**src/rtl/dcache_types_pkg.sv**
```systemverilog
// dcache_types_pkg: shared state and select encodings for the L1 data cache controller.
package dcache_types_pkg;
    typedef enum logic [1:0] {S_IDLE, S_TAG, S_WB, S_ALLOC} dcache_state_t;
    typedef enum logic {DATA_CPU = 1'b0, DATA_PMEM = 1'b1} datasel_t;
    typedef enum logic {PADDR_CPU = 1'b0, PADDR_WB = 1'b1} paddrsel_t;
endpackage

```
**src/rtl/dcache_control_sat_counter.sv**
```systemverilog
// sat_counter: statistics counter that sticks at all-ones; clr takes priority over inc.
module sat_counter #(
    parameter int WIDTH = 32
) (
    input  logic             clk,
    input  logic             rst,
    input  logic             clr,
    input  logic             inc,
    output logic [WIDTH-1:0] count
);
    always_ff @(posedge clk)
        count <= (rst || clr) ? '0 : (inc && !(&count)) ? count + 1'b1 : count;
endmodule

```
**src/rtl/dcache_control.sv**
```systemverilog
// dcache_control: sequencing FSM for a direct-mapped write-back L1 data cache,
// with saturating hit/miss statistics.
module dcache_control
    import dcache_types_pkg::*;
#(
    parameter int CNT_WIDTH = 32
) (
    input  logic                 clk,
    input  logic                 rst,
    input  logic                 mem_read,
    input  logic                 mem_write,
    input  logic                 hit,
    input  logic                 dirty,
    input  logic                 valid,
    input  logic                 pmem_resp,
    input  logic                 clear_stats,
    output logic                 mem_resp,
    output logic                 pmem_read,
    output logic                 pmem_write,
    output logic                 pmem_addr_sel,
    output logic                 data_sel,
    output logic                 load_data,
    output logic                 load_tag,
    output logic                 load_dirty,
    output logic                 dirty_in,
    output logic [CNT_WIDTH-1:0] hit_count,
    output logic [CNT_WIDTH-1:0] miss_count
);
    dcache_state_t state, next_state;
    logic retry, next_retry, hit_inc, miss_inc;
    logic req;

    assign req = mem_read | mem_write;

    always_ff @(posedge clk) begin
        if (rst) begin
            state <= S_IDLE;
            retry <= 1'b0;
        end else begin
            state <= next_state;
            retry <= next_retry;
        end
    end

    // retry marks a request already counted as a miss, so the post-fill hit is not counted
    always_comb begin
        next_state    = state;
        next_retry    = retry;
        mem_resp      = 1'b0;
        pmem_read     = 1'b0;
        pmem_write    = 1'b0;
        pmem_addr_sel = PADDR_CPU;
        data_sel      = DATA_CPU;
        load_data     = 1'b0;
        load_tag      = 1'b0;
        load_dirty    = 1'b0;
        dirty_in      = 1'b0;
        hit_inc       = 1'b0;
        miss_inc      = 1'b0;
        case (state)
            S_IDLE: next_state = req ? S_TAG : S_IDLE;
            S_TAG: begin
                if (!req) begin
                    next_state = S_IDLE;
                    next_retry = 1'b0;
                end else if (hit) begin
                    mem_resp   = 1'b1;
                    load_data  = mem_write;
                    load_dirty = mem_write;
                    dirty_in   = mem_write;
                    hit_inc    = !retry;
                    next_retry = 1'b0;
                    next_state = S_IDLE;
                end else begin
                    miss_inc   = !retry;
                    next_retry = 1'b1;
                    next_state = (valid && dirty) ? S_WB : S_ALLOC;
                end
            end
            S_WB: begin
                pmem_write    = 1'b1;
                pmem_addr_sel = PADDR_WB;
                load_dirty    = pmem_resp;
                next_state    = pmem_resp ? S_ALLOC : S_WB;
            end
            S_ALLOC: begin
                pmem_read  = 1'b1;
                data_sel   = pmem_resp ? DATA_PMEM : DATA_CPU;
                load_data  = pmem_resp;
                load_tag   = pmem_resp;
                load_dirty = pmem_resp;
                next_state = pmem_resp ? S_TAG : S_ALLOC;
            end
            default: next_state = S_IDLE;
        endcase
    end

    sat_counter #(.WIDTH(CNT_WIDTH)) u_hit_cnt (
        .clk(clk), .rst(rst), .clr(clear_stats), .inc(hit_inc), .count(hit_count)
    );

    sat_counter #(.WIDTH(CNT_WIDTH)) u_miss_cnt (
        .clk(clk), .rst(rst), .clr(clear_stats), .inc(miss_inc), .count(miss_count)
    );
endmodule

```
**config.mk**
```make
export PLATFORM = ihp-sg13g2
export DESIGN_NAME = dcache_control
export DESIGN_NICKNAME = d
export VERILOG_FILES = /design/src/rtl/dcache_types_pkg.sv /design/src/rtl/dcache_control_sat_counter.sv /design/src/rtl/dcache_control.sv
export SDC_FILE = /design/constraint.sdc
export NUM_CORES = 1
export LEC_CHECK = 0
export BUFFER_PORTS_ARGS = -buffer_cell sg13g2_buf_1
export CORE_MARGIN = 30
export CORE_UTILIZATION = 30
export DETAILED_ROUTE_END_ITERATION = 6
export GPL_TIMING_DRIVEN = 0
export PLACE_DENSITY = 0.46
export SKIP_CTS_REPAIR_TIMING = 1
export SYNTH_ARGS = -nofsm -noshare
export SYNTH_HDL_FRONTEND = slang
export SYNTH_HIERARCHICAL = 1
export SYNTH_SLANG_ARGS = --single-unit
```
**constraint.sdc**
```tcl
create_clock -name clk -period 1.9 [get_ports clk]
set_clock_uncertainty 0.05 [all_clocks]
set_input_delay 0.57 -clock clk [delete_from_list [all_inputs] [get_ports clk]]
set_output_delay 0.57 -clock clk [all_outputs]
set_load 0.01 [all_outputs]
```
== Word-level counts from Yosys, hierarchy flattened ==
Index checks and enable logic that the tools add are counted.

* Register bits after elaboration: 67
* Output and inout bits: 73

* Reductions and logical operators: 11
* Mux-type cells: 28
* $add $sub $neg: 2
* Equal/unequal tests: 3
* Bitwise operators: 1

{| class="wikitable"
|+ Operators by type and width
! operator !! number
|-
| $add 32x1->32 const B || 2
|-
| $reduce_and 32->1 || 2
|-
| $mux 1 || 22
|-
| $pmux 2 s4 || 1
|-
| $mux 2 || 3
|-
| $eq 2x2->1 const B || 2
|-
| $pmux 1 s2 || 2
|-
| $logic_and 1x1->1 || 3
|-
| $logic_not 1->1 || 3
|-
| $eq 2x1->1 const B || 1
|-
| $logic_not 2->1 || 1
|-
| $reduce_or 2->1 || 1
|-
| $logic_or 1x1->1 || 1
|-
| $or 1x1->1 || 1
|}

== Logic depth before layout (Yosys ltp) ==
Gate-level depths: netlist of the first run.

* Depth in word-level cells: 5
* Gate-level depth with buffers: 8
* Gate-level depth less buffers: 8

== By module ==
Netlist of the first run, hierarchy kept.

{| class="wikitable"
|+ Modules (own cells, without submodules)
! module !! seq. area each (um2) !! instances !! area an instance (um2) !! cells an instance
|-
| sat_counter || 1567.6 || 2 || 3325.8 || 205
|-
| dcache_control || 147.0 || 1 || 402.8 || 33
|}

== Least setup slack after synthesis of the first run ==
No wires, ideal clock.

* Kind: input port to flip-flop
* From: in mem_write
* To: reg u_hit_cnt.count[29]
* Data arrival time: 1777 ps
* Slack: -49 ps
* Cell stages on the path: 7
* Path buffers: 0
* Data required time: 1728 ps
* Setup time: 122 ps
* Path through: or2_1 > and3_1 > nor2b_1 > nand4_1 > nor4_2 > and3_1 > mux2_1

* Cells in the longest elaborated chain, start to end: 4

{| class="wikitable"
|+ Ends and longest elaborated chain
! element !! RTL line !! text
|-
| start, declared || dcache_control.sv:11 || <nowiki>input logic mem_write,</nowiki>
|-
| $or 1x1->1 || dcache_control.sv:33 || <nowiki>assign req = mem_read | mem_write;</nowiki>
|-
| $mux 1 || dcache_control.sv:63 || <nowiki>if (!req) begin</nowiki>
|-
| $mux 1 || dcache_control.sv:60 || <nowiki>case (state)</nowiki>
|-
| via hit_inc || dcache_control.sv:30 || <nowiki>logic retry, next_retry, hit_inc, miss_inc;</nowiki>
|-
| $logic_and 1x1->1 || dcache_control_sat_counter.sv:12 || <nowiki>count <= (rst || clr) ? '0 : (inc && !(&count)) ? count + 1'b1 : count;</nowiki>
|-
| end signal, assigned || dcache_control_sat_counter.sv:12 ||
|-
| end, declared || dcache_control_sat_counter.sv:9 || <nowiki>output logic [WIDTH-1:0] count</nowiki>
|}

The timed path passes the listed nets, and every way through them passes these cells.
A chain may end at the register's enable or synchronous reset.

== Final worst setup path of the first run ==
* From: in mem_write
* To: reg u_miss_cnt.count[14]

* Cells in the longest elaborated chain, start to end: 4

{| class="wikitable"
|+ Ends and longest elaborated chain
! element !! RTL line
|-
| $or 1x1->1 || dcache_control.sv:33
|-
| $mux 1 || dcache_control.sv:63
|-
| $mux 1 || dcache_control.sv:60
|-
| via miss_inc || dcache_control.sv:30
|-
| $logic_and 1x1->1 || dcache_control_sat_counter.sv:12
|-
| end signal, assigned || dcache_control_sat_counter.sv:12
|-
| end, declared || dcache_control_sat_counter.sv:9
|}

The timed path passes the listed nets, and every way through them passes these cells.

==> results.json, run 1 <==
{
  "status": "finished, violations left",
  "violations": "max-fanout violations",
  "synthTopCellsByArea": "dfrbpq_1, nor2_1, nand4_1",
  "fp.dieH_um": 213,
  "taps": 0,
  "rrSetupSlack_ns": 0.17,
  "coreArea_um2": 23100,
  "switching_share_pct": 16.0,
  "drt_pre_antenna_iters": 4,
  "clk_latency_ns": 0.30,
  "syn_inst": 443,
  "grt_pass1_vias": 3754,
  "grt.total_usage_pct": 5.02,
  "drt-initial-drc-count": 197,
  "synth_top_area_share_pct": 46.5,
  "route.metal3.wl_um": 8180,
  "p_clk_share_pct": 47.4,
  "drv_cap": 0,
  "final_util_pct": 40.3,
  "metal4_length_um": 162,
  "crit_path_end_kind": "register",
  "reg2reg_from": "state[0]$_SDFF_PP0_",
  "drt_wl_total_um": 17000,
  "final-instance-count-excl-fill": 660,
  "gp_congestion": 0.531,
  "intPower_mw": 3.23,
  "p_comb_share_pct": 2.6,
  "grt_max_degree": 17,
  "final_area_um2": 9290,
  "period_share_pct": 93.7,
  "via_count": 3705,
  "p_leak_nw": 890,
  "synth_area_um2": 7050,
  "final_nets": 658,
  "cp_max_fo": 8,
  "cp-start-kind": "primary input",
  "clockRootBuffer": "buf_8",
  "cts_tree": "built",
  "hold_violations": 0,
  "antenna_found_initial": 0,
  "ys_types": 31,
  "yosysSeqAreaShare_pct": 46.5,
  "fanout_violations": 1,
  "antennaDiodeCount": 0,
  "hold_path_class": "register to register",
  "cts.sinks": 67,
  "synth-main-ff-cell": "dfrbpq_1",
  "grt_pass1_wl_um": 25300,
  "rows": 40,
  "pwr-share-seq_pct": 50.1,
  "cts_buffers": 17,
  "die-area_um2": 45500,
  "relSlewSlack_pct": 83.8,
  "ys_seq_elements": 67,
  "yosys_warnings": 5,
  "cts.path.max_buffers": 2,
  "synth.avg_cell_area_um2": 15.9,
  "synth_top_area_cell": "dfrbpq_1",
  "max_freq_ghz": 0.562,
  "wl_per_cell_um": 25.7,
  "grt_overflow": 0,
  "htreeDepth": 4,
  "setup_viol": 0,
  "powerDensity_nw_per_um2": 414,
  "worstHoldPathCells": 2,
  "postPlaceCellArea_um2": 8240,
  "worstSetupPathType": "primary input to register",
  "min_from": "u_miss_cnt/count[0]$_SDFFE_PP0P_",
  "tightest_slew_ns": 0.407,
  "synthToLayoutAreaGrowth_pct": 31.7,
  "port_buffers": 81,
  "min_to": "u_miss_cnt/count[0]$_SDFFE_PP0P_",
  "drive_gt1_share_pct": 6.36,
  "drc": 0,
  "holdWs_ns": 0.254,
  "viasPerCell": 5.61,
  "ir_worst_vdd_mv": 3.45,
  "dpl.hpwl_um": 13200,
  "wl_metal2_um": 8640,
  "maxSlewViolCount": 0,
  "cp.required_ns": 2.03,
  "r2r-end": "u_miss_cnt/count[14]$_SDFFE_PP0P_",
  "r2r_cells": 9,
  "start_util_pct": 30.6,
  "clk_pin_slew_ns": 0.03,
  "p_sw_mw": 0.614,
  "fin_crit_ns": 1.78,
  "die_w_um": 213,
  "fillers": 1521,
  "detail-route-antenna-nets": 0,
  "dp.cells": 606,
  "cp.arrival_ns": 1.91,
  "io_pins": 82
}
==> critical path, stage by stage <==
cell     delay (ns)
buf_1          0.06
or2_1          0.11
nand3_1        0.17
nor2_2         0.11
buf_1          0.11
buf_1          0.17
and4_1         0.23
nand4_1        0.17
o21ai_1        0.13
a21oi_1        0.08
==> cell usage after synthesis (6+ instances only) <==
master    count
dfrbpq_1     67
nor2_1       57
nand4_1      31
o21ai_1      31
and2_1       27
nand3_1      26
nor3_1       24
a21oi_1      23
nand2_1      18
mux2_1       14
and3_1       13
buf_1        12
inv_1        12
xor2_1       12
or2_1        11
and4_1       10
nor4_1       10
nand2b_1      9
xnor2_1       6
==> through the flow <==
stage	TNS (ns)	setup slack [ns]	power, mW
3_3_place_gp	-12.17	-0.422	2.03
2_1_floorplan	0	0.0118	2.00
5_1_grt	-0.00514	-0.00514	3.95
6_report	0	0.120	3.84
3_5_place_dp	-12.66	-0.434	2.04
4_1_cts	-0.817	-0.135	3.88
==> final cells by class <==
cell class	count	area (µm²)	share of cell area, %
Multi-Input combinational cell	343	3500	37.7
Inverter	12	65.3	0.703
Timing Repair Buffer	123	936	10.1
Clock buffer	17	749	8.07
Tie cell	67	486	5.23
Buffer	18	200	2.15
Clock inverter	13	70.8	0.762
Sequential cell	67	3280	35.3
==> cell families after synthesis <==
kind of cell    Yosys count  share of synthesized area (%)
simple gates            254                           34.6
flops                    67                           46.5
compound gates           57                           7.46
buf+inv                  30                           3.76
xor+xnor                 18                           3.70
mux                      14                           3.60
other cells               3                          0.309
==> metal layers <==
metal	share of wire [%]	track usage [%]	vias to the layer above
Metal1	-	-	1999
Metal5	0	0	-
Metal3	48	8.73	36
Metal4	0.95	0.0482	0
Metal2	51	11.6	1670
==> registers in the layout, indices dropped and copies added, names as in the netlist <==
name / flops
u_hit_cnt/count: 32
u_miss_cnt/count: 32
state: 2
retry: 1
==> power by group through the flow <==
stage               Combinational, mW  Clock, mW  Sequential (mW)
floorplan                      0.0588          0             1.94
global placement               0.0887          0             1.94
detailed placement             0.0968          0             1.94
CTS                            0.0971       1.86             1.92
global route                    0.113       1.92             1.92
finish                         0.0987       1.82             1.92
==> worst max path at each step <==
stage,cells after the start,start,end,slack (ns)
after detailed placement,8,mem_write,u_hit_cnt/count[29]$_SDFFE_PP0P_,-0.43
after global routing,10,mem_write,u_miss_cnt/count[14]$_SDFFE_PP0P_,-0.005
after floorplan,8,mem_write,u_hit_cnt/count[24]$_SDFFE_PP0P_,0.01
final,10,mem_write,u_miss_cnt/count[14]$_SDFFE_PP0P_,0.12
after CTS,8,mem_write,u_miss_cnt/count[29]$_SDFFE_PP0P_,-0.14
after global placement,8,mem_write,u_miss_cnt/count[29]$_SDFFE_PP0P_,-0.42
==> layout by cell type (no fill, tap or decap), drive strengths merged <==
cell and n:
o21ai 31, a21oi 23, nor3 24, tiehi 67, mux2 14, nor2b 3
nor2 57, or4 4, xnor2 6, nand2 18, a21o 2, a22oi 1
and2 27, and3 13, or3 2, nor4 14, nand3 26, inv 25
nand4 31, dfrbpq 67, nand3b 4, or2 12, buf 158, xor2 12
nand2b 9, and4 10
No activity file was read; power rests on OpenSTA's default activity.
==> inputs of run 2 (changes only) <==
Settings changed: CORE_UTILIZATION 30 to 35, PLACE_DENSITY 0.46 to 0.55, SKIP_CTS_REPAIR_TIMING 1 to unset.
==> run 2 against run 1 <==
The flow still finishes with violations (max-fanout violations). Combinational power is 2% lower. Critical path depth increased by 1. Hold slack improved by 0.0095 ns. Register-to-register slack got worse by 0.03 ns. Non-clock buffer count fell by 1. Core utilization is 6.7 points higher. Sequential share of layout area is the same. Count of clock-buffer cells in the layout unchanged. Cell count is 0.15% lower. Critical path type unchanged. Critical endpoint is now u_hit_cnt/count[22]$_SDFFE_PP0P_. Largest cell class unchanged.
==> results.json, run 2 (synthesis gave the netlist of run 1 again) <==
{
  "clockRootBuffer": "buf_8",
  "relSlewSlack_pct": 85.0,
  "cts_tree": "built",
  "port_buffers": 81,
  "tightest_slew_ns": 0.376,
  "maxSlewViolCount": 0,
  "detail-route-antenna-nets": 0,
  "clk_latency_ns": 0.30,
  "crit_path_start": "mem_write",
  "drt_pre_antenna_iters": 4,
  "p_leak_nw": 693,
  "hold_violations": 0,
  "final_nets": 657,
  "clk_pin_slew_ns": 0.03,
  "cts.path.max_buffers": 2,
  "drt-initial-drc-count": 218,
  "via_count": 3714,
  "min_from": "u_miss_cnt/count[16]$_SDFFE_PP0P_",
  "die-area_um2": 40800,
  "hold_path_class": "register to register",
  "start_util_pct": 35.6,
  "cp_max_fo": 6,
  "drv_cap": 0,
  "wl_per_cell_um": 25.2,
  "grt.total_usage_pct": 5.44,
  "fin_crit_ns": 1.80,
  "drive_gt1_share_pct": 6.53,
  "final_util_pct": 46.9,
  "violations": "max-fanout violations",
  "grt_pass1_vias": 3740,
  "synthToLayoutAreaGrowth_pct": 31.7,
  "io_pins": 82,
  "drt_wl_total_um": 16600,
  "reg2reg_from": "state[0]$_SDFF_PP0_",
  "cp.arrival_ns": 1.92,
  "holdWs_ns": 0.264,
  "fanout_violations": 1,
  "cts_buffers": 17,
  "grt_max_degree": 17,
  "coreArea_um2": 19800,
  "rows": 37,
  "grt_pass1_wl_um": 25600,
  "fillers": 1222,
  "die_w_um": 202,
  "seq_area_um2": 3280,
  "drc": 0,
  "crit_path_end_kind": "register",
  "gp_congestion": 0.540,
  "viasPerCell": 5.64,
  "fp.dieH_um": 202,
  "htreeDepth": 4,
  "cts.sinks": 67,
  "powerDensity_nw_per_um2": 413,
  "dpl.hpwl_um": 12900,
  "setup_viol": 0,
  "final_common_cell": "buf_1",
  "max_freq_ghz": 0.554,
  "hold_buffers": 0,
  "grt_overflow": 0,
  "status": "finished, violations left",
  "cp.required_ns": 2.02,
  "antenna_found_initial": 0,
  "worstSetupPathType": "primary input to register",
  "ir_worst_vdd_mv": 5.71,
  "period_share_pct": 95.0,
  "antennaDiodeCount": 0,
  "cp-start-kind": "primary input",
  "top_regs": "u_hit_cnt/count x32, u_miss_cnt/count x32, state x2",
  "mostFrequentLayoutCells": "buf_1, dfrbpq_1, tiehi",
  "multi_input_area_um2": 3500,
  "taps": 0
}
## run 2: cell types whose count changed in the layout (fill, tap and decap cells not counted), sizes merged
cell / change
buf: -1
## run 2: layout make-up
| cell class | count | area share (%) |
|---|---|---|
| Clock buffer | 17 | 8.07 |
| Multi-Input combinational cell | 343 | 37.7 |
| Inverter | 12 | 0.703 |
| Clock inverter | 13 | 0.762 |
| Buffer | 18 | 2.15 |
| Timing Repair Buffer | 122 | 10.0 |
| Sequential cell | 67 | 35.3 |
| Tie cell | 67 | 5.23 |
## run 2: where the power goes
part | total [mW] | switching, mW | internal, mW
Clock | 1.81 | 0.532 | 1.28
Sequential | 1.92 | 0.00520 | 1.92
Combinational | 0.0969 | 0.0677 | 0.0292
Total | 3.83 | 0.605 | 3.23
## run 2: worst paths after layout
path	end	slack (ns)	cells past startpoint
worst max-delay path	u_hit_cnt/count[22]$_SDFFE_PP0P_	0.1	11
worst min register to register	u_miss_cnt/count[16]$_SDFFE_PP0P_	0.26	2
worst min-delay path	u_miss_cnt/count[16]$_SDFFE_PP0P_	0.26	2
worst max register to register	u_hit_cnt/count[22]$_SDFFE_PP0P_	0.14	10
## run 2: critical path: stages
cell and delay, ns:
buf_1 0.06, or2_1 0.11, and3_1 0.15, nor2b_1 0.17, nand3_1 0.12, buf_4 0.11, nor2_2 0.14, buf_1 0.13
nand4_1 0.15, xor2_1 0.14, nor2_1 0.06
## run 2: repair_timing
item / 4_1_cts / 5_1_grt
setup buffers: 4 / 19
gates cloned: 0 / 0
endpoints found under the setup margin: 19 / 29
pin swaps: 3 / 7
resized for setup: 2 / 5
## run 2: metrics by stage
| step | total power, mW | TNS, ns | cells | setup slack (ns) | instance area (µm²) |
|---|---|---|---|---|---|
| 5_1_grt | 3.94 | -0.0567 | 659 | -0.0301 | 9290 |
| 3_3_place_gp | 2.03 | -10.80 | 588 | -0.403 | 8110 |
| 4_1_cts | 3.87 | 0 | 640 | 0.0111 | 9100 |
| 6_report | 3.83 | 0 | 659 | 0.0956 | 9290 |
| 3_5_place_dp | 2.04 | -12.54 | 606 | -0.474 | 8240 |
| 2_1_floorplan | 2.00 | 0 | 507 | 0.0118 | 7520 |
## run 2: metal layers
| metal | up-vias | share of wire [%] | wire length (µm) | track usage [%] |
|---|---|---|---|---|
| Metal5 | - | 0 | 0 | 0 |
| Metal4 | 0 | 1.1 | 175 | 0 |
| Metal3 | 40 | 46 | 7580 | 9.07 |
| Metal2 | 1683 | 53 | 8850 | 13.1 |
| Metal1 | 1991 | - | - | - |
==> inputs of run 3 (changes only) <==
Settings changed: RECOVER_POWER set to 25, TNS_END_PERCENT set to 10.
==> run 3 against run 2 <==
The flow still finishes with violations (max-fanout violations). Die area did not move. Register-to-register slack got worse by 0.03 ns. Global-route usage barely moved. Core utilization fell by 0.45 points. Hold slack got worse by 0.0025 ns. Fmax fell by 1.5%. Count of clock-buffer cells in the layout did not move.
==> results.json, run 3 (synthesis gave the netlist of run 1 again) <==
{
  "final_common_cell": "buf_1",
  "final_nets": 646,
  "coreArea_um2": 19800,
  "drive_gt1_share_pct": 6.17,
  "relSlewSlack_pct": 85.2,
  "rows": 37,
  "p_clk_share_pct": 47.2,
  "dpl.hpwl_um": 12900,
  "pwr-share-seq_pct": 50.2,
  "p_comb_share_pct": 2.5,
  "grt.total_usage_pct": 5.44,
  "grt_setup_unrepaired": "yes",
  "final-instance-count-excl-fill": 648,
  "p_sw_mw": 0.604,
  "status": "finished, violations left",
  "fin_crit_ns": 1.83,
  "clk_pin_slew_ns": 0.03,
  "postPlaceCellArea_um2": 8240,
  "switching_share_pct": 15.8,
  "grt_max_degree": 17,
  "die-area_um2": 40800,
  "hold_buffers": 0,
  "wl_per_cell_um": 25.5,
  "top_regs": "u_hit_cnt/count x32, u_miss_cnt/count x32, state x2",
  "fanout_violations": 1,
  "synthToLayoutAreaGrowth_pct": 30.4,
  "wl_metal2_um": 8780,
  "route.metal3.wl_um": 7540,
  "via_count": 3657,
  "intPower_mw": 3.23,
  "hold_violations": 0,
  "mostFrequentLayoutCells": "buf_1, dfrbpq_1, tiehi",
  "maxSlewViolCount": 0,
  "antennaDiodeCount": 0,
  "metal4_length_um": 191,
  "cp.arrival_ns": 1.96,
  "holdWs_ns": 0.261,
  "multi_input_area_um2": 3510,
  "cts.sinks": 67,
  "drt-initial-drc-count": 209,
  "grt_pass1_vias": 3731,
  "clk_latency_ns": 0.30,
  "grt_overflow": 0,
  "final_area_um2": 9200,
  "port_buffers": 81,
  "worstSetupPathType": "primary input to register",
  "viasPerCell": 5.64,
  "dp.cells": 606,
  "grt_pass1_wl_um": 25500,
  "taps": 0,
  "ir_worst_vdd_mv": 5.72,
  "cp_max_fo": 6,
  "cts_buffers": 17,
  "max_freq_ghz": 0.546,
  "drv_cap": 0,
  "gp_congestion": 0.540,
  "start_util_pct": 35.6,
  "cts.path.max_buffers": 2,
  "final_util_pct": 46.5,
  "setup_viol": 0,
  "crit_path_end_kind": "register",
  "cp.required_ns": 2.02,
  "p_leak_nw": 699,
  "drc": 0,
  "dp_slack_ns": -0.474,
  "seq_area_um2": 3280,
  "die_w_um": 202,
  "htreeDepth": 4,
  "tns_ns": 0,
  "detail-route-antenna-nets": 0,
  "drt_pre_antenna_iters": 5,
  "cp-start-kind": "primary input",
  "hold_path_class": "register to register",
  "cts_tree": "built",
  "io_pins": 82,
  "fp.dieH_um": 202,
  "clockRootBuffer": "buf_8",
  "antenna_found_initial": 0,
  "power_mw": 3.83,
  "powerDensity_nw_per_um2": 416,
  "violations": "max-fanout violations",
  "worst_slack_ns": 0.0682,
  "drt_wl_total_um": 16500,
  "period_share_pct": 96.4,
  "fillers": 1220,
  "tightest_slew_ns": 0.370
}
==> run 3: worst max-delay path: stages <==
cell and delay (ns):
buf_1 0.06, or2_1 0.11, nand3_1 0.16, nor2_2 0.12, nand4_1 0.16, buf_4 0.12
nor4_2 0.26, and3_1 0.22, mux2_1 0.17
==> run 3: worst paths after layout <==
kind,from,endpoint,slack (ns),cells after the start
setup / recovery,mem_write,u_miss_cnt/count[29]$_SDFFE_PP0P_,0.07,9
hold / removal,u_miss_cnt/count[16]$_SDFFE_PP0P_,u_miss_cnt/count[16]$_SDFFE_PP0P_,0.26,2
setup reg to reg,state[0]$_SDFF_PP0_,u_miss_cnt/count[29]$_SDFFE_PP0P_,0.11,8
hold reg to reg,u_miss_cnt/count[16]$_SDFFE_PP0P_,u_miss_cnt/count[16]$_SDFFE_PP0P_,0.26,2
==> run 3: repair_timing <==
item                                    in CTS  in global routing
resized for setup                            3                  4
endpoints found under the setup margin      19                 22
pin swaps                                    1                  6
setup buffers                                2                 10
==> run 3: cell type report <==
type                    instances  share of cell area (%)
multi-input cells             343                    38.1
flip-flops and latches         67                    35.7
repair buffers                111                    9.13
clock buffers                  17                    8.14
tie cells                      67                    5.28
plain buffers                  18                    2.17
clock inverters                13                   0.769
inverters                      12                   0.710
==> run 3: power by group through the flow <==
stage / Clock (mW) / Sequential, mW / Combinational (mW)
global route: 1.90 / 1.92 / 0.111
floorplan: 0 / 1.94 / 0.0588
detailed placement: 0 / 1.94 / 0.0960
CTS: 1.85 / 1.92 / 0.0970
finish: 1.81 / 1.92 / 0.0971
global placement: 0 / 1.94 / 0.0871
==> run 3: layer usage <==
layer	share of wire, %	track usage (%)
Metal5	0.11	0
Metal4	1.2	0
Metal3	46	9.05
Metal2	53	13.1
